Note: the PDK is modified. The flow below ran on ASAP7 with modified .lib files, in which the cells' delays, pin capacitances and power were randomly rescaled. The results are therefore not those of the original ASAP7. The other PDK files (.lef, .gds, wire RC) are unchanged.

===== src/rtl/alu_arb_pkg.sv =====
// Shared opcodes and FSM state encoding for the two-port ALU arbiter.
// No logic, so there is no latency and no backpressure.
// Optional per-requester grant counters are enabled with ALU_ARB_STATS_EN.
package alu_arb_pkg;

  localparam logic [2:0] OP_ADD = 3'b000;
  localparam logic [2:0] OP_SUB = 3'b001;
  localparam logic [2:0] OP_AND = 3'b010;
  localparam logic [2:0] OP_OR  = 3'b011;
  localparam logic [2:0] OP_XOR = 3'b100;
  localparam logic [2:0] OP_NOT = 3'b101;
  localparam logic [2:0] OP_INC = 3'b110;
  localparam logic [2:0] OP_DEC = 3'b111;

  typedef enum logic [1:0] {
    IDLE = 2'd0,
    EXEC = 2'd1,
    RESP = 2'd2
  } state_t;

endpackage


===== src/rtl/alu_core.sv =====
// Combinational ALU with add/sub/and/or/xor/not/inc/dec, carry and zero flags.
// Zero latency; it has no handshake and no backpressure.
// Arithmetic ops take cout from the extra top bit, so a borrow reads as cout=1.
module alu_core
  import alu_arb_pkg::*;
#(
  parameter int WIDTH = 4
) (
  input  logic [WIDTH-1:0] a,
  input  logic [WIDTH-1:0] b,
  input  logic [2:0]       sel,
  output logic [WIDTH-1:0] y,
  output logic             cout,
  output logic             zero
);

  localparam logic [WIDTH:0] ONE = {{WIDTH{1'b0}}, 1'b1};

  logic [WIDTH:0] r;

  always_comb begin
    r = '0;
    case (sel)
      OP_ADD:  r = {1'b0, a} + {1'b0, b};
      OP_SUB:  r = {1'b0, a} - {1'b0, b};
      OP_AND:  r = {1'b0, a & b};
      OP_OR:   r = {1'b0, a | b};
      OP_XOR:  r = {1'b0, a ^ b};
      OP_NOT:  r = {1'b0, ~a};
      OP_INC:  r = {1'b0, a} + ONE;
      OP_DEC:  r = {1'b0, a} - ONE;
      default: r = '0;
    endcase
  end

  assign y    = r[WIDTH-1:0];
  assign cout = r[WIDTH];
  assign zero = (r[WIDTH-1:0] == '0);

endmodule


===== src/rtl/alu_rr_arbiter.sv =====
// Round-robin arbiter sharing one ALU between two valid/ready requesters; ALU_ARB_STATS_EN adds grant counters.
// Latency: result valid 1 cycle after the acceptance edge; one command in flight, issue interval >= 3 cycles.
// Backpressure: a held result (rsp_ready low) blocks all new grants until it is consumed.
module alu_rr_arbiter
  import alu_arb_pkg::*;
#(
  parameter int WIDTH = 4
) (
  input  logic             clk,
  input  logic             rst_n,
  input  logic             req0_valid,
  output logic             req0_ready,
  input  logic [WIDTH-1:0] req0_a,
  input  logic [WIDTH-1:0] req0_b,
  input  logic [2:0]       req0_sel,
  input  logic             req1_valid,
  output logic             req1_ready,
  input  logic [WIDTH-1:0] req1_a,
  input  logic [WIDTH-1:0] req1_b,
  input  logic [2:0]       req1_sel,
  output logic             rsp_valid,
  input  logic             rsp_ready,
  output logic             rsp_id,
  output logic [WIDTH-1:0] rsp_y,
  output logic             rsp_cout,
  output logic             rsp_zero
`ifdef ALU_ARB_STATS_EN
  ,
  output logic [15:0]      gnt_cnt0,
  output logic [15:0]      gnt_cnt1
`endif
);

  state_t           state, state_nxt;
  logic             last_gnt;
  logic             gnt0, gnt1;
  logic [WIDTH-1:0] op_a, op_b;
  logic [2:0]       op_sel;
  logic             op_id;
  logic [WIDTH-1:0] alu_y;
  logic             alu_cout, alu_zero;

  // rst_n gates the grant so no ready can escape while reset is held.
  always_comb begin
    gnt0 = 1'b0;
    gnt1 = 1'b0;
    if (rst_n && state == IDLE) begin
      if (req0_valid && req1_valid) begin
        gnt0 = last_gnt;
        gnt1 = !last_gnt;
      end else begin
        gnt0 = req0_valid;
        gnt1 = req1_valid;
      end
    end
  end

  assign req0_ready = gnt0;
  assign req1_ready = gnt1;

  always_ff @(posedge clk or negedge rst_n) begin
    if (!rst_n) state <= IDLE;
    else        state <= state_nxt;
  end

  always_comb begin
    state_nxt = state;
    case (state)
      IDLE:    if (gnt0 || gnt1) state_nxt = EXEC;
      EXEC:    state_nxt = RESP;
      RESP:    if (rsp_ready) state_nxt = IDLE;
      default: state_nxt = IDLE;
    endcase
  end

  always_ff @(posedge clk or negedge rst_n) begin
    if (!rst_n) begin
      last_gnt  <= 1'b1;
      op_a      <= '0;
      op_b      <= '0;
      op_sel    <= '0;
      op_id     <= 1'b0;
      rsp_valid <= 1'b0;
      rsp_id    <= 1'b0;
      rsp_y     <= '0;
      rsp_cout  <= 1'b0;
      rsp_zero  <= 1'b0;
    end else begin
      if (gnt0 || gnt1) begin
        op_a     <= gnt1 ? req1_a   : req0_a;
        op_b     <= gnt1 ? req1_b   : req0_b;
        op_sel   <= gnt1 ? req1_sel : req0_sel;
        op_id    <= gnt1;
        last_gnt <= gnt1;
      end
      if (state == EXEC) begin
        rsp_valid <= 1'b1;
        rsp_id    <= op_id;
        rsp_y     <= alu_y;
        rsp_cout  <= alu_cout;
        rsp_zero  <= alu_zero;
      end
      if (state == RESP && rsp_ready) rsp_valid <= 1'b0;
    end
  end

  alu_core #(.WIDTH(WIDTH)) u_alu_core (
    .a    (op_a),
    .b    (op_b),
    .sel  (op_sel),
    .y    (alu_y),
    .cout (alu_cout),
    .zero (alu_zero)
  );

`ifdef ALU_ARB_STATS_EN
  always_ff @(posedge clk or negedge rst_n) begin
    if (!rst_n) begin
      gnt_cnt0 <= '0;
      gnt_cnt1 <= '0;
    end else begin
      if (gnt0 && gnt_cnt0 != 16'hFFFF) gnt_cnt0 <= gnt_cnt0 + 16'd1;
      if (gnt1 && gnt_cnt1 != 16'hFFFF) gnt_cnt1 <= gnt_cnt1 + 16'd1;
    end
  end
`endif

endmodule


===== config.mk =====
export PLATFORM = asap7
export DESIGN_NAME = alu_rr_arbiter
export DESIGN_NICKNAME = d
export VERILOG_FILES = /design/src/rtl/alu_arb_pkg.sv /design/src/rtl/alu_core.sv /design/src/rtl/alu_rr_arbiter.sv
export SDC_FILE = /design/constraint.sdc
export NUM_CORES = 1
export LEC_CHECK = 0
export ABC_CLOCK_PERIOD_IN_PS = 450
export BC_NLDM_LIB_FILES = /design/modified/asap7sc7p5t_AO_RVT_FF_nldm_211120.lib /design/modified/asap7sc7p5t_INVBUF_RVT_FF_nldm_220122.lib /design/modified/asap7sc7p5t_OA_RVT_FF_nldm_211120.lib /design/modified/asap7sc7p5t_SIMPLE_RVT_FF_nldm_211120.lib /design/modified/asap7sc7p5t_SEQ_RVT_FF_nldm_220123.lib
export BUFFER_PORTS_ARGS = -buffer_cell BUFx2_ASAP7_75t_R
export CAP_MARGIN = 20
export CORE_ASPECT_RATIO = 1.2
export CORE_MARGIN = 1.5
export CORE_UTILIZATION = 55
export CORNER = BC
export DETAILED_ROUTE_END_ITERATION = 12
export PLACE_DENSITY = 0.8
export SETUP_SLACK_MARGIN = 20.0
export SYNTH_ARGS = -nofsm -noshare
export SYNTH_HDL_FRONTEND = slang
export SYNTH_HIERARCHICAL = 1
export SYNTH_MINIMUM_KEEP_SIZE = 0
export SYNTH_SLANG_ARGS = --single-unit

===== constraint.sdc =====
# times in ps, capacitances in fF
create_clock -name clk -period 450 [get_ports clk]
set_input_delay 22.5 -clock clk [delete_from_list [all_inputs] [get_ports clk]]
set_output_delay 22.5 -clock clk [all_outputs]
set_load 1 [all_outputs]

===== asap7_excerpts/config.mk =====
# Excerpt of asap7/config.mk
# The design's config.mk overrides what is set with ?=.
export DONT_USE_CELLS          = *x1p*_ASAP7* *xp*_ASAP7*
export DONT_USE_CELLS          += SDF* ICG*
export IO_PLACER_H             ?= M4
export IO_PLACER_V             ?= M5
export MIN_ROUTING_LAYER       ?= M2
export MIN_CLK_ROUTING_LAYER   ?= M4
export MAX_ROUTING_LAYER       ?= M7

===== asap7_excerpts/tech.lef =====
# Excerpt of asap7/lef/asap7_tech_1x_201209.lef
LAYER M1
  TYPE ROUTING ;
  DIRECTION VERTICAL ;
  PITCH 0.036 ;
  WIDTH 0.018 ;
END M1
LAYER M2
  TYPE ROUTING ;
  DIRECTION HORIZONTAL ;
  WIDTH 0.018 ;
  PITCH 0.045 0.036 ;
END M2
LAYER M3
  TYPE ROUTING ;
  DIRECTION VERTICAL ;
  PITCH 0.036 ;
  WIDTH 0.018 ;
END M3
LAYER M4
  TYPE ROUTING ;
  DIRECTION HORIZONTAL ;
  PITCH 0.048 ;
  WIDTH 0.024 ;
END M4
LAYER M5
  TYPE ROUTING ;
  DIRECTION VERTICAL ;
  PITCH 0.048 ;
  WIDTH 0.024 ;
END M5
LAYER M6
  TYPE ROUTING ;
  DIRECTION HORIZONTAL ;
  PITCH 0.064 ;
  WIDTH 0.032 ;
END M6
LAYER M7
  TYPE ROUTING ;
  DIRECTION VERTICAL ;
  PITCH 0.064 ;
  WIDTH 0.032 ;
  TYPE ROUTING ;
  DIRECTION VERTICAL ;
END M7
# Excerpt of asap7/lef/asap7sc7p5t_28_R_1x_220121a.lef
SITE asap7sc7p5t
  CLASS CORE ;
  SIZE 0.054 BY 0.270 ;
END asap7sc7p5t

===== asap7_excerpts/setRC.tcl =====
# Excerpt of asap7/setRC.tcl
# kohm/um and fF/um, for estimates until the routed wires are extracted.
set_layer_rc -layer M2 -resistance 4.62311E-02 -capacitance 1.84542E-01
set_layer_rc -layer M3 -resistance 3.63251E-02 -capacitance 1.53955E-01
set_layer_rc -layer M4 -resistance 2.03083E-02 -capacitance 1.89434E-01
set_layer_rc -layer M5 -resistance 1.93005E-02 -capacitance 1.71593E-01
set_layer_rc -layer M6 -resistance 1.18619E-02 -capacitance 1.76146E-01
set_layer_rc -layer M7 -resistance 1.25311E-02 -capacitance 1.47030E-01
set_wire_rc -signal -resistance 3.23151E-02 -capacitance 1.73323E-01
set_wire_rc -clock -resistance 5.13971E-02 -capacitance 1.44549E-01

===== asap7_excerpts/modified/cells.lib =====
/* modified .lib (not the original values) */
/* An excerpt, not the whole library; the values are the modified ones that the flow read. It holds,
   for a selection of cell families, the type with the most total area after synthesis of the first
   run. It also covers part of the worst setup path after layout of the first run. Delay tables are
   given for some arcs of that path, cut to the rows and columns near its slews and loads. Of an
   arc's conditions, only those that set its delay on the path are kept. The other tables are
   samples, cut to their first index points. Units and nominal conditions, the same in each file,
   are given once. Other cells, attributes and tables are omitted. */
/* /design/modified/asap7sc7p5t_AO_RVT_FF_nldm_211120.lib (modified) */
library (asap7sc7p5t_AO_RVT_FF_nldm_211120) {
  delay_model : table_lookup;
  capacitive_load_unit (1,ff);
  leakage_power_unit : "1pW";
  time_unit : "1ps";
  voltage_unit : "1V";
  input_threshold_pct_fall : 50;
  input_threshold_pct_rise : 50;
  nom_voltage : 0.77;
  output_threshold_pct_fall : 50;
  output_threshold_pct_rise : 50;
  slew_lower_threshold_pct_fall : 10;
  slew_lower_threshold_pct_rise : 10;
  slew_upper_threshold_pct_fall : 90;
  slew_upper_threshold_pct_rise : 90;
  lu_table_template (delay_template_7x7_x1) {
    variable_1 : input_net_transition;
    variable_2 : total_output_net_capacitance;
  }
  power_lut_template (power_template_7x7_x1) {
    variable_1 : input_transition_time;
    variable_2 : total_output_net_capacitance;
  }
  cell (AO21x1_ASAP7_75t_R) {
    area : 0.08748;
    leakage_power () {
      value : 31.1657;
    }
    pin (Y) {
      direction : output;
      function : "(A1 * A2) + (B)";
      internal_power () {
        related_pin : "B";
        when : "(!A1 * !A2)";
        rise_power (power_template_7x7_x1) {
          index_1 ("5, 10, 20");
          index_2 ("0.72, 1.44, 2.88");
          values ( \
            "0.0934222, 0.0978173, 0.101629", \
            "0.0889365, 0.092553, 0.096498", \
            "0.08631, 0.0895883, 0.0937545" \
          );
        }
      }
    }
    pin (A1) {
      direction : input;
      capacitance : 0.632408;
    }
    pin (A2) {
      direction : input;
      capacitance : 0.646856;
    }
    pin (B) {
      direction : input;
      capacitance : 0.647152;
    }
  }
  cell (AOI211x1_ASAP7_75t_R) {
    area : 0.17496;
    pin (Y) {
      direction : output;
      function : "(!A1 * !B * !C) + (!A2 * !B * !C)";
      timing () {
        related_pin : "B";
        timing_sense : negative_unate;
        timing_type : combinational;
        when : "(!A1 * A2 * !C)";
        cell_rise (delay_template_7x7_x1) {
          index_1 ("10, 20");
          index_2 ("0.72, 1.44");
          values ( \
            "12.4774, 15.8237", \
            "14.7063, 18.4673" \
          );
        }
      }
    }
    pin (A1) {
      direction : input;
      capacitance : 0.934085;
    }
    pin (A2) {
      direction : input;
      capacitance : 1.01694;
    }
    pin (B) {
      direction : input;
      capacitance : 0.994574;
    }
    pin (C) {
      direction : input;
      capacitance : 1.08087;
    }
  }
}
/* /design/modified/asap7sc7p5t_INVBUF_RVT_FF_nldm_220122.lib (modified) */
library (asap7sc7p5t_INVBUF_RVT_FF_nldm_211120) {
  lu_table_template (delay_template_7x7_x1) {
    variable_1 : input_net_transition;
    variable_2 : total_output_net_capacitance;
  }
  power_lut_template (power_template_7x7_x1) {
    variable_1 : input_transition_time;
    variable_2 : total_output_net_capacitance;
  }
  cell (BUFx2_ASAP7_75t_R) {
    area : 0.0729;
    leakage_power () {
      value : 54.7965;
    }
    pin (Y) {
      direction : output;
      function : "A";
      timing () {
        related_pin : "A";
        timing_sense : positive_unate;
        timing_type : combinational;
        cell_rise (delay_template_7x7_x1) {
          index_1 ("5, 10");
          index_2 ("1.44, 2.88");
          values ( \
            "10.7797, 12.7225", \
            "12.075, 14.0128" \
          );
        }
      }
    }
    pin (A) {
      direction : input;
      capacitance : 0.652057;
    }
  }
  cell (INVx1_ASAP7_75t_R) {
    area : 0.04374;
    leakage_power () {
      value : 23.4837;
    }
    pin (Y) {
      direction : output;
      function : "!A";
      timing () {
        related_pin : "A";
        timing_sense : negative_unate;
        timing_type : combinational;
        cell_fall (delay_template_7x7_x1) {
          index_1 ("5, 10, 20");
          index_2 ("5.76, 11.52");
          values ( \
            "21.6469, 39.2107", \
            "23.7265, 41.2575", \
            "28.0489, 45.4547" \
          );
        }
      }
      internal_power () {
        related_pin : "A";
        rise_power (power_template_7x7_x1) {
          index_1 ("5, 10, 20");
          index_2 ("0.72, 1.44, 2.88");
          values ( \
            "0.117086, 0.120587, 0.123461", \
            "0.112733, 0.114841, 0.116974", \
            "0.114254, 0.115077, 0.115764" \
          );
        }
      }
    }
    pin (A) {
      direction : input;
      capacitance : 0.540136;
    }
  }
}
/* /design/modified/asap7sc7p5t_OA_RVT_FF_nldm_211120.lib (modified) */
library (asap7sc7p5t_OA_RVT_FF_nldm_211120) {
  lu_table_template (delay_template_7x7_x1) {
    variable_1 : input_net_transition;
    variable_2 : total_output_net_capacitance;
  }
  cell (OA21x2_ASAP7_75t_R) {
    area : 0.10206;
    pin (Y) {
      direction : output;
      function : "(A1 * B) + (A2 * B)";
      timing () {
        related_pin : "B";
        timing_sense : positive_unate;
        timing_type : combinational;
        when : "(A1 * A2)";
        cell_fall (delay_template_7x7_x1) {
          index_1 ("5, 10, 20");
          index_2 ("1.44, 2.88");
          values ( \
            "11.4703, 13.3875", \
            "13.0044, 14.8978", \
            "15.8173, 17.7451" \
          );
        }
      }
    }
    pin (A1) {
      direction : input;
      capacitance : 0.476135;
    }
    pin (A2) {
      direction : input;
      capacitance : 0.499337;
    }
    pin (B) {
      direction : input;
      capacitance : 0.489967;
    }
  }
  cell (OA22x2_ASAP7_75t_R) {
    area : 0.1458;
    leakage_power () {
      value : 79.7103;
    }
    pin (Y) {
      direction : output;
      function : "(A1 * B1) + (A1 * B2) + (A2 * B1) + (A2 * B2)";
    }
    pin (A1) {
      direction : input;
      capacitance : 0.470327;
    }
    pin (A2) {
      direction : input;
      capacitance : 0.500185;
    }
    pin (B1) {
      direction : input;
      capacitance : 0.433666;
    }
    pin (B2) {
      direction : input;
      capacitance : 0.476019;
    }
  }
}
/* /design/modified/asap7sc7p5t_SIMPLE_RVT_FF_nldm_211120.lib (modified) */
library (asap7sc7p5t_SIMPLE_RVT_FF_nldm_250407) {
  lu_table_template (delay_template_7x7) {
    variable_1 : input_net_transition;
    variable_2 : total_output_net_capacitance;
  }
  cell (AND3x1_ASAP7_75t_R) {
    area : 0.08748;
    cell_leakage_power : 45.1376;
    leakage_power () {
      value : 45.1376;
    }
    pin (Y) {
      direction : output;
      function : "(A * B * C)";
      timing () {
        related_pin : "C";
        timing_sense : positive_unate;
        timing_type : combinational;
        cell_fall (delay_template_7x7) {
          index_1 ("10, 20, 40");
          index_2 ("0.72, 1.44");
          values ( \
            "12.3165, 14.1505", \
            "15.0161, 16.8804", \
            "18.8086, 20.7403" \
          );
        }
      }
    }
    pin (A) {
      direction : input;
      capacitance : 0.633722;
    }
    pin (B) {
      direction : input;
      capacitance : 0.594074;
    }
    pin (C) {
      direction : input;
      capacitance : 0.626054;
    }
  }
  cell (FAx1_ASAP7_75t_R) {
    area : 0.20412;
    pin (CON) {
      direction : output;
      function : "(!A * !B) + (!A * !CI) + (!B * !CI)";
      timing () {
        related_pin : "B";
        timing_sense : negative_unate;
        timing_type : combinational;
        when : "(!A * CI)";
        cell_rise (delay_template_7x7) {
          index_1 ("5, 10, 20, 40");
          index_2 ("1.44, 2.88");
          values ( \
            "15.0546, 21.0378", \
            "16.1658, 22.1946", \
            "18.5254, 24.5974", \
            "23.276, 29.593" \
          );
        }
      }
    }
    pin (SN) {
      direction : output;
      function : "(A * B * !CI) + (A * !B * CI) + (!A * B * CI) + (!A * !B * !CI)";
    }
    pin (A) {
      direction : input;
      capacitance : 1.94112;
    }
    pin (B) {
      direction : input;
      capacitance : 2.12988;
    }
    pin (CI) {
      direction : input;
      capacitance : 1.56873;
    }
  }
  cell (MAJx2_ASAP7_75t_R) {
    area : 0.13122;
    cell_leakage_power : 64.8677;
    leakage_power () {
      value : 64.8677;
    }
    pin (Y) {
      direction : output;
      function : "(A * B) + (A * C) + (B * C)";
    }
    pin (A) {
      direction : input;
      capacitance : 0.627085;
    }
    pin (B) {
      direction : input;
      capacitance : 1.18816;
    }
    pin (C) {
      direction : input;
      capacitance : 1.02321;
    }
  }
  cell (NAND2x1_ASAP7_75t_R) {
    area : 0.08748;
    cell_leakage_power : 38.7021;
    leakage_power () {
      value : 38.7021;
    }
    pin (Y) {
      direction : output;
      function : "(!A) + (!B)";
      timing () {
        related_pin : "A";
        timing_sense : negative_unate;
        timing_type : combinational;
        cell_rise (delay_template_7x7) {
          index_1 ("5, 10, 20");
          index_2 ("0.72, 1.44, 2.88");
          values ( \
            "6.66925, 8.39119, 11.7384", \
            "8.07882, 9.81105, 13.181", \
            "10.5731, 12.6342, 16.137" \
          );
        }
      }
    }
    pin (A) {
      direction : input;
      capacitance : 1.07898;
    }
    pin (B) {
      direction : input;
      capacitance : 1.08055;
    }
  }
  cell (NOR2x1_ASAP7_75t_R) {
    area : 0.08748;
    cell_leakage_power : 27.5237;
    leakage_power () {
      value : 27.5237;
    }
    pin (Y) {
      direction : output;
      function : "(!A * !B)";
      timing () {
        related_pin : "A";
        timing_sense : negative_unate;
        timing_type : combinational;
        cell_rise (delay_template_7x7) {
          index_1 ("5, 10");
          index_2 ("0.72, 1.44");
          values ( \
            "4.94239, 6.31843", \
            "5.83015, 7.25011" \
          );
        }
      }
    }
    pin (A) {
      direction : input;
      capacitance : 1.28554;
    }
    pin (B) {
      direction : input;
      capacitance : 1.30294;
    }
  }
  cell (OR2x2_ASAP7_75t_R) {
    area : 0.08748;
    pin (Y) {
      direction : output;
      function : "(A) + (B)";
      timing () {
        related_pin : "B";
        timing_sense : positive_unate;
        timing_type : combinational;
        cell_fall (delay_template_7x7) {
          index_1 ("5, 10");
          index_2 ("1.44, 2.88, 5.76");
          values ( \
            "15.9005, 18.2989, 22.3186", \
            "17.3614, 19.764, 23.7816" \
          );
        }
      }
    }
    pin (A) {
      direction : input;
      capacitance : 0.476519;
    }
    pin (B) {
      direction : input;
      capacitance : 0.474795;
    }
  }
  cell (OR3x1_ASAP7_75t_R) {
    area : 0.08748;
    cell_leakage_power : 50.9647;
    leakage_power () {
      value : 50.9647;
    }
    pin (Y) {
      direction : output;
      function : "(A) + (B) + (C)";
    }
    pin (A) {
      direction : input;
      capacitance : 0.542567;
    }
    pin (B) {
      direction : input;
      capacitance : 0.508945;
    }
    pin (C) {
      direction : input;
      capacitance : 0.536402;
    }
  }
  cell (TIEHIx1_ASAP7_75t_R) {
    area : 0.04374;
    cell_leakage_power : 0.510259;
    leakage_power () {
      value : 0.510259;
    }
    pin (H) {
      direction : output;
      function : "1";
    }
  }
  cell (XNOR2x2_ASAP7_75t_R) {
    area : 0.16038;
    cell_leakage_power : 64.8333;
    leakage_power () {
      value : 64.8333;
    }
    pin (Y) {
      direction : output;
      function : "(A * B) + (!A * !B)";
      timing () {
        related_pin : "A";
        timing_sense : non_unate;
        timing_type : combinational;
        cell_rise (delay_template_7x7) {
          index_1 ("5, 10, 20");
          index_2 ("1.44, 2.88");
          values ( \
            "22.3941, 24.8429", \
            "23.642, 26.0966", \
            "25.8259, 28.2774" \
          );
        }
      }
    }
    pin (A) {
      direction : input;
      capacitance : 1.07142;
    }
    pin (B) {
      direction : input;
      capacitance : 1.0042;
    }
  }
}
/* /design/modified/asap7sc7p5t_SEQ_RVT_FF_nldm_220123.lib (modified) */
library (asap7sc7p5t_SEQ_RVT_FF_nldm_220123) {
  lu_table_template (delay_template_7x7) {
    variable_1 : input_net_transition;
    variable_2 : total_output_net_capacitance;
  }
  power_lut_template (passive_power_template_7x1) {
    variable_1 : input_transition_time;
  }
  cell (DFFASRHQNx1_ASAP7_75t_R) {
    area : 0.37908;
    leakage_power () {
      value : 74.3617;
    }
    pin (QN) {
      direction : output;
      function : "IQN";
      timing () {
        related_pin : "CLK";
        timing_sense : non_unate;
        timing_type : rising_edge;
        cell_rise (delay_template_7x7) {
          index_1 ("20, 40");
          index_2 ("0.72, 1.44");
          values ( \
            "37.8735, 41.1325", \
            "41.4987, 44.745" \
          );
        }
      }
    }
    pin (CLK) {
      direction : input;
      capacitance : 0.437742;
      internal_power () {
        when : "(!D * !RESETN * !SETN * !QN)";
        rise_power (passive_power_template_7x1) {
          index_1 ("5, 10");
          values ( \
            "0.304395, 0.299991" \
          );
        }
      }
    }
    pin (D) {
      direction : input;
      capacitance : 0.542383;
    }
    pin (RESETN) {
      direction : input;
      capacitance : 0.698531;
    }
    pin (SETN) {
      direction : input;
      capacitance : 1.01308;
    }
    ff (IQN,IQNN) {
      clear : "!SETN";
      clocked_on : "CLK";
      next_state : "!D";
      preset : "!RESETN";
    }
  }
}

# results with the modified .lib
Word-level counts from Yosys, hierarchy flattened
Cells that the tools add are included.
- add/subtract/negate cells: 4
- eq/ne operators: 11
- multiplexer cells: 13
- bitwise gates (word level): 4
- reductions and logical operators: 10
- operators with widths (cell ; number):
    $pmux 5 s8 ; 1
    $eq 3x3->1 const B ; 4
    $mux 4 ; 2
    $eq 3x2->1 const B ; 2
    $mux 1 ; 6
    $pmux 2 s3 ; 1
    $add 4x1->5 const B ; 1
    $add 4x4->5 ; 1
    $sub 4x1->5 const B ; 1
    $sub 4x4->5 ; 1
    $and 4x4->4 ; 1
    $logic_not 4->1 ; 1
    $mux 2 ; 2
    $not 4->4 ; 1
    $or 4x4->4 ; 1
    $xor 4x4->4 ; 1
    $eq 3x1->1 const B ; 1
    $logic_and 1x1->1 ; 3
    $logic_not 3->1 ; 1
    $mux 3 ; 1
    $eq 2x1->1 const B ; 1
    $eq 2x2->1 const B ; 1
    $logic_not 2->1 ; 1
    $ne 2x1->1 const B ; 1
    5 further kinds ; 5
- register bits after elaboration: 23
- input bits: 27
- word-level logic and storage cells: 53

Logic depth before layout (Yosys ltp)
Gate-level depths: netlist of the first run.
- word-level depth: 6
- depth in mapped cells: 16
- gate-level depth less buffers: 14

Hierarchy
The synthesis of the first run kept the hierarchy.
- modules (own cells, without submodules) (module ; times used ; cells each ; area each (um^2)):
    alu_rr_arbiter ; 1 ; 127 ; 17.132
    alu_core ; 1 ; 96 ; 9.827

Worst setup path before layout of the first run
OpenSTA, ideal clock, no wires.
- path type: reg-to-reg
- start: register op_sel[2]
- end: register rsp_zero
- setup time: 13.7 ps
- data arrival time: 319.2 ps
- slack: 117.1 ps
- stages on the path, launching flop included: 16
- cells stage by stage: DFFASRHQNx1 -> INVx1 -> BUFx2 -> AND2x2 -> OA21x2 -> AO221x1 -> MAJx2 -> MAJx2 -> FAx1 -> AO221x1 -> OA21x2 -> BUFx2 -> OR4x1 -> AOI211x1 -> AND3x1 -> AO21x1
- longest elaborated chain between the ends: 3
- elaborated cells on any way between the ends: 10
- those cells by class: 7 x eq/ne; 1 x mux; 2 x reduce/logical
- ends and longest elaborated chain (what ; line ; text):
    start: declaration ; alu_rr_arbiter.sv:38 ; logic [2:0] op_sel;
    start signal: assignment ; alu_rr_arbiter.sv:92 ; op_sel <= gnt1 ? req1_sel : req0_sel;
    $eq 3x3->1 (tied with other cells) ; alu_core.sv:23 ; case (sel)
    $pmux 5 s8 (*) ; alu_core.sv:23 ;
    via alu_y[3] ; alu_rr_arbiter.sv:40 ; logic [WIDTH-1:0] alu_y;
    $logic_not 4->1 (*) ; alu_core.sv:38 ; assign zero = (r[WIDTH-1:0] == '0);
    via alu_zero ; alu_rr_arbiter.sv:41 ; logic alu_cout, alu_zero;
    end signal: assignment ; alu_rr_arbiter.sv:101 ; rsp_zero <= alu_zero;
    end: declaration ; alu_rr_arbiter.sv:26 ; output logic rsp_zero
The timed path passes the listed nets; every way through them passes the cells marked *.
A chain may end at the register's enable or synchronous reset.

Final worst setup path of the first run
- start: register op_b[0]
- end: register rsp_zero
- longest elaborated chain between the ends: 3
- elaborated cells on any way between the ends: 7
- those cells by class: 2 x add/sub; 1 x mux; 3 x bitwise; 1 x reduce/logical
- ends and longest elaborated chain (what ; line ; text):
    start: declaration ; alu_rr_arbiter.sv:37 ; logic [WIDTH-1:0] op_a, op_b;
    start signal: assignment ; alu_rr_arbiter.sv:91 ; op_b <= gnt1 ? req1_b : req0_b;
    $sub 4x4->5 / $add 4x4->5 (equally long branches) ; alu_core.sv:25, alu_core.sv:24 ;
    $pmux 5 s8 (*) ; alu_core.sv:23 ;
    via alu_y[3] ; alu_rr_arbiter.sv:40 ;
    $logic_not 4->1 (*) ; alu_core.sv:38 ;
    via alu_zero ; alu_rr_arbiter.sv:41 ;
Marked as above.

Cells and area after synthesis of the first run, for the excerpt's cell types
- cells by type (library cell ; number ; area of all instances (um^2)):
    DFFASRHQNx1 ; 23 ; 8.719
    AO21x1 ; 30 ; 2.624
    INVx1 ; 48 ; 2.100
    OA22x2 ; 11 ; 1.604
    NOR2x1 ; 16 ; 1.400
    AND3x1 ; 12 ; 1.050
    OA21x2 ; 8 ; 0.816
    XNOR2x2 ; 4 ; 0.642
    BUFx2 ; 8 ; 0.583
    MAJx2 ; 4 ; 0.525
    NAND2x1 ; 6 ; 0.525
    OR3x1 ; 6 ; 0.525
    FAx1 ; 2 ; 0.408
    AOI211x1 ; 1 ; 0.175
    OR2x2 ; 1 ; 0.087
    TIEHIx1 ; 1 ; 0.044
    other types (20) ; 42 ; 5.132
    all cells ; 223 ; 26.958

Cell delays on the worst setup path of the routed design of the first run
Extracted parasitics: loads include the wires, and delays are computed at the effective capacitance, not at the whole load.
- path type: reg-to-reg
- clock arrival at the launching flip-flop: 29.8 ps
- arcs (library cell ; timing arc ; transitions ; input wire delay (ps) ; input transition (ps) ; load (fF) ; cell delay (ps) ; arrival at the output (ps)):
    DFFASRHQNx1 ; CLK -> QN ; rise -> rise ; 0.0 ; 23.6 ; 0.56 ; 37.8 ; 67.6
    INVx1 ; A -> Y ; rise -> fall ; 0.0 ; 11.0 ; 9.09 ; 33.9 ; 101.6
    OR3x1 ; B -> Y ; fall -> fall ; 0.7 ; 64.6 ; 3.11 ; 36.2 ; 138.5
    AND3x1 ; C -> Y ; fall -> fall ; 0.5 ; 21.3 ; 0.51 ; 14.7 ; 153.7
    OR2x2 ; B -> Y ; fall -> fall ; 0.0 ; 5.2 ; 0.55 ; 14.5 ; 168.2
    AO32x1 ; B1 -> Y ; fall -> fall ; 0.0 ; 5.6 ; 0.76 ; 24.6 ; 192.9
    AO21x1 ; B -> Y ; fall -> fall ; 0.1 ; 10.6 ; 2.41 ; 24.8 ; 217.7
    FAx1 ; B -> CON ; fall -> rise ; 0.3 ; 19.1 ; 2.27 ; 21.8 ; 239.8
    FAx1 ; CON -> SN ; rise -> fall ; 0.0 ; 32.8 ; 1.31 ; 12.6 ; 252.4
    AO221x1 ; A2 -> Y ; fall -> fall ; 0.2 ; 24.1 ; 0.53 ; 28.4 ; 280.9
    OA21x2 ; B -> Y ; fall -> fall ; 0.0 ; 9.3 ; 1.41 ; 12.7 ; 293.6
    OR4x1 ; A -> Y ; fall -> fall ; 0.1 ; 7.4 ; 1.03 ; 23.0 ; 316.7
    AOI211x1 ; B -> Y ; fall -> rise ; 0.1 ; 11.3 ; 0.74 ; 12.8 ; 329.6
    AND3x1 ; C -> Y ; rise -> rise ; 0.1 ; 17.4 ; 0.69 ; 17.5 ; 347.2
    AO21x1 ; B -> Y ; rise -> rise ; 0.0 ; 9.1 ; 0.59 ; 13.3 ; 360.5
- data arrival time: 360.5 ps
- required time: 468.6 ps
- slack: 108.1 ps

# results with the modified .lib
==> results of run 1 <==
## cell families (layout without fill, tap and decap cells)
family | count (synthesis) | in the layout | synth area share [%]
flip-flops | 23 | 23 | 32.3
buffers and inverters | 67 | 96 | 14.7
XOR/XNOR | 6 | 6 | 3.57
AO/OA/AOI/OAI | 70 | 70 | 29.3
other | 1 | 23 | 0.162
adder cells (fa/ha/maj) | 6 | 6 | 3.46
AND/OR/NAND/NOR | 50 | 50 | 16.5
## worst min-delay path, cell delays in order
cell	delay [ps]
BUFx2	9
OR3x1	11
NAND2x1	4
## through the flow
stage          instances  cell area, um^2  hold WS (ps)  setup slack (ps)
2_1_floorplan        245             27.9         -1.23               117
3_3_place_gp         323             30.8          30.6               116
6_report             328             31.2          3.69               108
3_5_place_dp         323             30.8          31.1               112
5_1_grt              328             31.2          3.15              97.0
4_1_cts              328             31.2          3.17               109
## worst paths after layout
check | start | end | slack [ps] | depth (start not counted)
max | op_b[0]$_DFFE_PN0P_ | rsp_zero$_DFFE_PN0P_ | 108 | 13
min | rsp_ready | state[1]$_DFFE_PN0P_ | 4 | 3
max reg2reg | op_b[0]$_DFFE_PN0P_ | rsp_zero$_DFFE_PN0P_ | 108 | 13
min reg2reg | rsp_valid$_DFFE_PN0P_ | rsp_valid$_DFFE_PN0P_ | 38 | 1
max in group asynchronous | rst_n | last_gnt$_DFFE_PN1P_ | 413 | 2
min in group asynchronous | rst_n | op_b[1]$_DFFE_PN0P_ | 6 | 2
## per-layer routing
metal | global-route usage [%] | share of wire (%) | vias to the layer above
M1 | - | - | 808
M2 | 11.4 | 36 | 1051
M3 | 12.7 | 52 | 87
M4 | 1.99 | 8.0 | 16
M5 | 2.16 | 3.7 | 0
M6 | 0 | 0 | 0
M7 | 0 | 0 | -
## power by group through the flow
stage	Clock, mW	Sequential (mW)	Combinational (mW)
finish	0.0397	0.125	0.421
floorplan	0	0.124	0.409
global placement	0	0.128	0.417
detailed placement	0	0.128	0.421
global route	0.0419	0.127	0.440
CTS	0.0400	0.126	0.421
## flip-flops by register name, summed over array words and instances (netlist names)
signal and flops:
op_a 4, op_b 4, rsp_y 4, op_sel 3, state 2, last_gnt 1
op_id 1, rsp_cout 1, rsp_id 1, rsp_valid 1, rsp_zero 1
## synthesized netlist by cell type, drive strengths merged, types with 2 or more instances
master / instances / area [um^2]
XNOR2: 4 / 0.642
AO32: 3 / 0.350
INV: 52 / 2.35
AND2: 4 / 0.350
AO21: 30 / 2.62
OAI21: 4 / 0.467
DFFASRHQN: 23 / 8.72
OA21: 8 / 0.816
AND4: 2 / 0.204
AO221: 2 / 0.292
XOR2: 2 / 0.321
OA211: 5 / 0.583
OA22: 11 / 1.60
OR4: 2 / 0.204
AND3: 13 / 1.15
OR3: 6 / 0.525
FA: 2 / 0.408
MAJ: 4 / 0.525
BUF: 15 / 1.60
NAND2: 6 / 0.525
NOR2: 16 / 1.40
## final cells by class
| type | instances | area, um^2 |
|---|---|---|
| clock buffer | 4 | 0.335 |
| tie | 23 | 1.01 |
| tap | 54 | 1.57 |
| timing repair buffer | 40 | 2.96 |
| sequential | 23 | 8.72 |
| fill | 276 | 15.3 |
| multi-input combinational | 132 | 14.2 |
| inverter | 52 | 2.35 |
## timing repair
| action | in CTS | in global routing |
|---|---|---|
| endpoints found under the setup margin | 0 | 0 |
| endpoints found under the hold margin | 22 | 0 |
| hold buffers | 1 | 0 |
| resized for setup | 0 | 0 |
==> metrics.md, run 1 <==
| Metric | Value |
|---|---|
| Commonest non-fill, non-tap cell in the layout | `INVx1` |
| IO Port Bufs | `36` |
| Final Cycle Share | `76.0%` |
| Clock buffer depth | `2` |
| Relative slew slack | `72.4%` |
| TritonCTS clock tree | `done` |
| WL per Instance | `1.42 um` |
| Largest stage delay, worst path | `38 ps` |
| Chip Width | `9.39 um` |
| Cell count after synthesis | `223` |
| Overall Power | `0.586 mW` |
| Routability cong. | `0.522` |
| Synthesized flop and latch total | `23` |
| Final min period | `342 ps` |
| Die height | `10.7 um` |
| TritonRoute pass-1 iters | `4` |
| PD cells | `18800 nW/um^2` |
| Drt total wl | `465 um` |
| Worst-path clk slew | `24 ps` |
| Core Footprint | `46.5 um^2` |
| Max-slew violations | `0` |
| Flop pwr share | `21.4%` |
| Critical path cell sequence | `INVx1, OR3x1, AND3x1, OR2x2, AO32x1, AO21x1, FAx1, AO221x1, OA21x2, OR4x1, AOI211x1, AND3x1, AO21x1` |
| DR DRC count | `0` |
| Max Freq | `2920 MHz` |
| Largest net degree at the start of global routing | `26` |
| CP top delay family | `compound AO/OA/AOI/OAI gates` |
| Outcome | `finished, final reports clean` |
| Setup Crit Path Kind | `flip-flop to flip-flop` |
| GRT Overall Usage | `5.84%` |
| Synthesized area per cell | `0.121 um^2` |
| Commonest cells after routing, fill and taps aside | `48 x INVx1, 40 x BUFx2, 30 x AO21x1` |
| Final Hold Violating Endpoints | `0` |
| Starting density of the core | `58.0%` |
| Worst slew pin tran | `88.2 ps` |
| First-pass GRT wire length | `775 um` |
| H-tree Lvls | `1` |
| Sequential area share after synthesis | `32.3%` |
| Worst setup SP type | `flip-flop` |
| Comb pwr share | `71.8%` |
| Clock Latency Late Sink | `30 ps` |
| Fin Clk Skew | `2.13 ps` |
| Length of routed M4 wiring | `37 um` |
| Number of vias per cell | `5.98` |
| Final Core Density | `67.1%` |
| NetSw | `0.241 mW` |
| Switching Fraction | `41.1%` |
| Ratio of cells with drive above 1 in the final layout | `32.8%` |
| Num CTS Buffers | `3` |
| Antenna viol nets, final | `0` |
| Cell Rows | `27` |
| Ant. Diodes | `0` |
| Total clock sinks | `23` |
| Placed wire-length estimate | `374 um` |
| Pleak | `8.13 nW` |
| Async set or reset register ratio after synthesis | `100%` |
| Post-CTS Setup Inserts | `0` |
| Synth Warn # | `33` |
| Vias in the first global route | `1854` |
| Power share of the clock group | `6.8%` |
| Nets@finish | `304` |
| Area growth, synth to finish | `15.7%` |
| VDD IR max | `3.16 mV` |
| Setup TNS | `0 ps` |
| Total grt overflow | `0` |
| Root Driver | `BUFx2` |
| Endpoints failing setup | `0` |
| Die area | `100 um^2` |
| Int Pwr | `0.345 mW` |
| M3 wire len | `240 um` |
| Ys flop type | `DFFASRHQNx1` |
| Via count | `1962` |
| Hold crit path type | `primary input to flip-flop` |
| Critical Path AT | `361 ps` |
| WP data required | `469 ps` |
| WP buf/inv | `1` |
| Slowest stage cell, crit path | `DFFASRHQNx1` |
| RSZ-0062 raised after global routing | `no` |
| WL M2 | `169 um` |
| Number of top-level pins | `37` |
| Critical path peak fanout | `12` |
| Iter 0 DRT Violations | `103` |
| Crit. End Element | `flip-flop` |
| Max-capacitance violation count | `0` |
| Netlist cell types | `36` |
| Syn Std Cell Area | `27.0 um^2` |
Power figures use the tool's default switching activity.
==> inputs of run 2 (changes only) <==
ABC_CLOCK_PERIOD_IN_PS = 280   (was 450)
CORE_UTILIZATION = 51   (was 55)
PLACE_DENSITY = 0.78   (was 0.8)
clock period = 280 ps   (was 450 ps; I/O delays follow)
# results with the modified .lib
==> metrics.md, run 2 (synthesis gave the netlist of run 1 again) <==
| Metric | Value |
|---|---|
| WL per Instance | `1.47 um (was 1.42 um)` |
| FILL cells | `281 (was 276)` |
| Biggest regs | `op_a (4), op_b (4), rsp_y (4) (unchanged)` |
| DR DRC count | `0 (unchanged)` |
| Clock buffer depth | `2 (unchanged)` |
| Worst setup SP type | `flip-flop (unchanged)` |
| Max Freq | `3200 MHz (was 2920 MHz)` |
| TritonCTS clock tree | `done (unchanged)` |
| Comb pwr share | `75.0% (was 71.8%)` |
| Worst slew pin tran | `87.5 ps (was 88.2 ps)` |
| Max-capacitance violation count | `0 (unchanged)` |
| Total clock sinks | `23 (unchanged)` |
| Final cell count without fillers | `363 (was 328)` |
| Final min period | `313 ps (was 342 ps)` |
| Final worst slack | `-32.8 ps (was 108 ps)` |
| Via count | `2129 (was 1962)` |
| Die height | `11.0 um (was 10.7 um)` |
| Relative slew slack | `72.6% (was 72.4%)` |
| Drt total wl | `534 um (was 465 um)` |
| VDD IR max | `5.74 mV (was 3.16 mV)` |
| First-pass GRT wire length | `870 um (was 775 um)` |
| Worst hold stages | `4 (was 3)` |
| PD cells | `31600 nW/um^2 (was 18800 nW/um^2)` |
| Ant. Diodes | `0 (unchanged)` |
| Commonest non-fill, non-tap cell in the layout | `BUFx2 (was INVx1)` |
| Area growth, synth to finish | `26.9% (was 15.7%)` |
| H-tree Lvls | `1 (unchanged)` |
| Power share of the clock group | `6.0% (was 6.8%)` |
| Number of vias per cell | `5.87 (was 5.98)` |
| Largest net degree at the start of global routing | `26 (unchanged)` |
| Placed wire-length estimate | `417 um (was 374 um)` |
| Max-slew violations | `0 (unchanged)` |
| Starting density of the core | `52.3% (was 58.0%)` |
| Final Cycle Share | `112% (was 76.0%)` |
| Vias in the first global route | `2095 (was 1854)` |
| Clock Latency Late Sink | `31 ps (was 30 ps)` |
| Setup Crit Path Kind | `flip-flop to flip-flop (unchanged)` |
| Commonest cells after routing, fill and taps aside | `45 x BUFx2, 41 x INVx1, 29 x AO21x1, 29 x BUFx3 (was 48 x INVx1, 40 x BUFx2, 30 x AO21x1)` |
| NetSw | `0.427 mW (was 0.241 mW)` |
| Final Hold Violating Endpoints | `0 (unchanged)` |
| Pleak | `9.71 nW (was 8.13 nW)` |
| Hold crit path type | `primary input to flip-flop (unchanged)` |
| IO Port Bufs | `36 (unchanged)` |
| TritonRoute pass-1 iters | `3 (was 4)` |
| Outcome | `finished, violations left (was finished, final reports clean)` |
| Die area | `106 um^2 (was 100 um^2)` |
| Total grt overflow | `0 (unchanged)` |
| GRT Overall Usage | `6.37% (was 5.84%)` |
| Critical Path AT | `332 ps (was 361 ps)` |
| Number of top-level pins | `37 (unchanged)` |
| RSZ-0062 raised after global routing | `yes (was no)` |
| Core Footprint | `51.6 um^2 (was 46.5 um^2)` |
| Cell Rows | `29 (was 27)` |
| Worst-path clk slew | `24 ps (about the same)` |
| Nets@finish | `335 (was 304)` |
| Critical path peak fanout | `7 (was 12)` |
| Switching Fraction | `39.5% (was 41.1%)` |
| Final Core Density | `66.3% (was 67.1%)` |
| Chip Width | `9.64 um (was 9.39 um)` |
| Endpoints failing setup | `2 (was 0)` |
| Ratio of cells with drive above 1 in the final layout | `42.6% (was 32.8%)` |
| Int Pwr | `0.654 mW (was 0.345 mW)` |
| Iter 0 DRT Violations | `44 (was 103)` |
| Routability cong. | `0.511 (was 0.522)` |
| Failing checks | `negative setup slack` |
| Flop pwr share | `19.0% (was 21.4%)` |
| Crit. End Element | `flip-flop (unchanged)` |
| Fin Clk Skew | `2.94 ps (was 2.13 ps)` |
| Num CTS Buffers | `3 (unchanged)` |
| WP data required | `299 ps (was 469 ps)` |
| Root Driver | `BUFx2 (unchanged)` |
| Antenna viol nets, final | `0 (unchanged)` |
| Placed cell count | `349 (was 323)` |
| Reg2reg path depth | `13 (unchanged)` |
[run 2: changes by cell type in the layout (fill, tap and decap cells not counted), sizes merged]
cell  before  now
BUF       44   75
[run 2: metal layers]
| layer | routed length (um) | share of wire [%] | GRT usage [%] |
|---|---|---|---|
| M2 | 177 | 33 | 11.7 |
| M3 | 291 | 54 | 14.4 |
| M4 | 46 | 8.6 | 1.99 |
| M5 | 19 | 3.6 | 2.45 |
| M6 | 0 | 0 | 0 |
| M7 | 0 | 0 | 0 |
[run 2: timing repair]
item                                    in CTS  in global routing
endpoints found under the setup margin       4                  4
gates resized for setup                      0                  5
hold buffers                                 6                  0
pin swaps                                    2                  7
endpoints found under the hold margin       24                  0
setup buffers                                3                  1
[run 2: worst max-delay path, stage by stage, from the launching register on]
cell and delay [ps]:
DFFASRHQNx1 43, INVx3 15, OR3x1 25, AND3x1 13
OR2x2 15, AO32x1 25, AO21x1 24, FAx1 32
AO221x1 28, OA21x2 13, OR4x1 24, AOI211x1 13
AND3x1 18, AO21x1 13
[run 2: layout make-up]
type | instances | area [um^2] | share of cell area (%)
Clock buffer | 4 | 0.335 | 0.980
Inverter | 52 | 2.54 | 7.41
Multi-Input combinational cell | 132 | 14.3 | 41.9
Sequential cell | 23 | 8.72 | 25.5
Tap cell | 58 | 1.69 | 4.94
Tie cell | 23 | 1.01 | 2.94
Timing Repair Buffer | 71 | 5.60 | 16.4
[run 2: final timing paths]
path | slack (ps) | startpoint | endpoint
max in group asynchronous | 237 | rst_n | rsp_cout$_DFFE_PN0P_
setup / recovery | -33 | op_b[0]$_DFFE_PN0P_ | rsp_zero$_DFFE_PN0P_
setup reg to reg | -33 | op_b[0]$_DFFE_PN0P_ | rsp_zero$_DFFE_PN0P_
hold / removal | 4 | rsp_ready | state[1]$_DFFE_PN0P_
min in group asynchronous | 11 | rst_n | last_gnt$_DFFE_PN1P_
hold reg to reg | 39 | rsp_valid$_DFFE_PN0P_ | rsp_valid$_DFFE_PN0P_
[run 2: per-stage QoR]
stage | setup TNS [ps] | area, um^2 | hold WS (ps) | power, mW | setup WS, ps
6_report | -48.8 | 34.2 | 3.74 | 1.08 | -32.8
5_1_grt | -74.2 | 34.2 | 2.29 | 1.12 | -41.7
4_1_cts | -43.3 | 34.1 | 3.35 | 1.06 | -30.5
3_5_place_dp | -41.0 | 33.0 | 22.2 | 0.986 | -30.3
3_3_place_gp | -33.9 | 33.0 | 22.0 | 0.977 | -25.7
2_1_floorplan | -45.7 | 28.3 | -9.73 | 0.879 | -36.5
[run 2: power by group through the flow]
stage               Combinational (mW)  Clock [mW]  Sequential [mW]
floorplan                        0.676           0            0.203
global placement                 0.769           0            0.208
detailed placement               0.777           0            0.209
CTS                              0.792      0.0650            0.205
global route                     0.844      0.0681            0.208
finish                           0.811      0.0646            0.205
==> inputs of run 3 (changes only) <==
==> constraint.sdc (replaced) <==
# times in ps, capacitances in fF
create_clock -name clk -period 280 [get_ports clk]
set_input_delay 28 -clock clk [delete_from_list [all_inputs] [get_ports clk]]
set_output_delay 28 -clock clk [all_outputs]
set_load 1 [all_outputs]
# results with the modified .lib
==> metrics.md, run 3 (synthesis gave the netlist of run 1 again) <==
| Metric | Value |
|---|---|
| Length of routed M4 wiring | `40 um (was 46 um)` |
| Outcome | `finished, violations left (unchanged)` |
| Fin Clk Skew | `3.15 ps (was 2.94 ps)` |
| Critical Path Sink | `rsp_zero$_DFFE_PN0P_ (unchanged)` |
| Die height | `11.0 um (unchanged)` |
| Cell Rows | `29 (unchanged)` |
| Worst reg2reg startpoint | `op_b[0]$_DFFE_PN0P_ (unchanged)` |
| Final Core Density | `65.5% (was 66.3%)` |
| M3 wire len | `283 um (was 291 um)` |
| Setup Crit Path Kind | `flip-flop to flip-flop (unchanged)` |
| Final Hold Violating Endpoints | `1 (was 0)` |
| Routability cong. | `0.511 (unchanged)` |
| Num CTS Buffers | `3 (unchanged)` |
| Clock buffer depth | `2 (unchanged)` |
| Endpoints failing setup | `2 (unchanged)` |
| WL M2 | `173 um (was 177 um)` |
| WL per Instance | `1.45 um (was 1.47 um)` |
| Largest net degree at the start of global routing | `26 (unchanged)` |
| DR DRC count | `0 (unchanged)` |
| Antenna viol nets, final | `0 (unchanged)` |
| Drt total wl | `516 um (was 534 um)` |
| TritonCTS clock tree | `done (unchanged)` |
| Biggest regs | `op_a (4), op_b (4), rsp_y (4) (unchanged)` |
| Total grt overflow | `0 (unchanged)` |
| Critical path peak fanout | `7 (unchanged)` |
| Final worst slack | `-32.3 ps (was -32.8 ps)` |
| Flop pwr share | `19.0% (about the same)` |
| Ratio of cells with drive above 1 in the final layout | `41.5% (was 42.6%)` |
| RSZ-0062 raised after global routing | `yes (unchanged)` |
| Hold_buf cts | `0 (was 6)` |
| Max Freq | `3200 MHz (about the same)` |
| Area growth, synth to finish | `25.3% (was 26.9%)` |
| Switching Fraction | `39.5% (about the same)` |
| Hold crit path type | `primary input to async pin (was primary input to flip-flop)` |
| Nets@finish | `329 (was 335)` |
| Placed wire-length estimate | `417 um (unchanged)` |
| Failing checks | `negative hold slack, negative setup slack (was negative setup slack)` |
| Critical Path AT | `331 ps (was 332 ps)` |
| Worst setup SP type | `flip-flop (unchanged)` |
| IO Port Bufs | `36 (unchanged)` |
| H-tree Lvls | `1 (unchanged)` |
| Die area | `106 um^2 (unchanged)` |
| Place WS | `-30.3 ps (unchanged)` |
| Critical path cell sequence | `INVx3, OR3x1, AND3x1, OR2x2, AO32x1, AO21x1, FAx1, AO221x1, OA21x2, OR4x1, AOI211x1, AND3x1, AO21x1 (unchanged)` |
| Max-capacitance violation count | `0 (unchanged)` |
| Slowest stage cell, crit path | `DFFASRHQNx1 (unchanged)` |
| Max-slew violations | `0 (unchanged)` |
| Worst Setup SP | `op_b[0]$_DFFE_PN0P_ (unchanged)` |
| Via count | `2082 (was 2129)` |
| Comb pwr share | `75.0% (about the same)` |
| First-pass GRT wire length | `851 um (was 870 um)` |
| Worst hold slack | `-0.642 ps (was 3.74 ps)` |
| FILL cells | `279 (was 281)` |
| R2R Setup Slk | `-32 ps (was -33 ps)` |
| Number of vias per cell | `5.83 (was 5.87)` |
| Power share of the clock group | `6.0% (about the same)` |
| Worst-path clk slew | `25 ps (was 24 ps)` |
| Int Pwr | `0.652 mW (was 0.654 mW)` |
| PD cells | `31900 nW/um^2 (was 31600 nW/um^2)` |
| Total clock sinks | `23 (unchanged)` |
| Worst slew pin tran | `85.4 ps (was 87.5 ps)` |
| Final Cycle Share | `112% (about the same)` |
| Ant. Diodes | `0 (unchanged)` |
| Root Driver | `BUFx2 (unchanged)` |
| Reg2reg path depth | `13 (unchanged)` |
| Clock Latency Late Sink | `31 ps (about the same)` |
| Relative slew slack | `73.3% (was 72.6%)` |
| Commonest cells after routing, fill and taps aside | `41 x INVx1, 39 x BUFx2, 29 x AO21x1, 29 x BUFx3 (was 45 x BUFx2, 41 x INVx1, 29 x AO21x1, 29 x BUFx3)` |
| Vias in the first global route | `2046 (was 2095)` |
| WP data required | `299 ps (about the same)` |
| FF-to-FF End | `rsp_zero$_DFFE_PN0P_ (unchanged)` |
| Number of top-level pins | `37 (unchanged)` |
| Largest stage delay, worst path | `43 ps (about the same)` |
| NetSw | `0.426 mW (was 0.427 mW)` |
| Chip Width | `9.64 um (unchanged)` |
| GRT Overall Usage | `6.20% (was 6.37%)` |
| Starting density of the core | `52.3% (unchanged)` |
| Commonest non-fill, non-tap cell in the layout | `INVx1 (was BUFx2)` |
| Crit. End Element | `flip-flop (unchanged)` |
| VDD IR max | `5.74 mV (about the same)` |
| Final min period | `312 ps (was 313 ps)` |
| Core Footprint | `51.6 um^2 (unchanged)` |
| Iter 0 DRT Violations | `51 (was 44)` |
| Pleak | `9.55 nW (was 9.71 nW)` |
| TritonRoute pass-1 iters | `3 (unchanged)` |
==> run 3: cell types whose count changed in the layout (fill, tap and decap cells not counted) <==
cell | before | now
BUFx2 | 45 | 39
==> run 3: worst min-delay path by stage <==
stage | endpoint | slack [ps] | start | cells after the start
final | op_b[0]$_DFFE_PN0P_ | -0.6 | rst_n | 1
after global placement | op_b[0]$_DFFE_PN0P_ | 36 | rst_n | 1
after CTS | op_sel[1]$_DFFE_PN0P_ | 1 | rst_n | 1
after global routing | op_sel[1]$_DFFE_PN0P_ | 1 | rst_n | 1
after floorplan | last_gnt$_DFFE_PN1P_ | 4 | rst_n | 0
after detailed placement | op_sel[1]$_DFFE_PN0P_ | 36 | rst_n | 1
==> run 3: timing repair <==
item	4_1_cts	5_1_grt
resized for setup	0	5
pin swaps	2	7
setup buffers	3	1
endpoints found under the setup margin	4	4
==> run 3: power by group through the flow <==
stage | Clock, mW | Sequential, mW | Combinational [mW]
after CTS | 0.0650 | 0.205 | 0.789
after global placement | 0 | 0.208 | 0.769
after detailed placement | 0 | 0.209 | 0.777
final | 0.0648 | 0.205 | 0.808
after floorplan | 0 | 0.203 | 0.676
after global routing | 0.0681 | 0.208 | 0.841
==> run 3: worst max-delay path: cells and delay by family (launching register included) <==
kind / cells / cell delay, ps
adders and majority gates: 1 / 32
AOI/OAI and AO/OA: 6 / 115
buffers and inverters: 1 / 14
and+or+nand+nor: 5 / 93
DFF: 1 / 43
==> run 3: routing by layer <==
| metal | share of wire [%] | track usage, % |
|---|---|---|
| M3 | 55 | 14.0 |
| M5 | 3.5 | 2.45 |
| M7 | 0 | 0 |
| M4 | 7.8 | 1.91 |
| M2 | 34 | 11.5 |
| M6 | 0 | 0 |
==> run 3: area by class of cell <==
cell class	instances	area (um^2)	area share, %
flip-flops and latches	23	8.72	25.8
multi-input cells	132	14.3	42.4
tie cells	23	1.01	2.98
inverters	52	2.54	7.51
repair buffers	65	5.16	15.3
clock buffers	4	0.335	0.993
well taps	58	1.69	5.01
==> run 3: stage by stage <==
stage | hold WS, ps | TNS [ps] | cells | total power, mW | area, um^2
3_5_place_dp | 36.2 | -41.0 | 349 | 0.986 | 33.0
4_1_cts | 1.44 | -43.3 | 356 | 1.06 | 33.6
5_1_grt | 1.43 | -74.2 | 357 | 1.12 | 33.8
6_report | -0.642 | -49.2 | 357 | 1.08 | 33.8
3_3_place_gp | 36.0 | -33.9 | 349 | 0.977 | 33.0
2_1_floorplan | 4.27 | -45.7 | 245 | 0.879 | 28.3
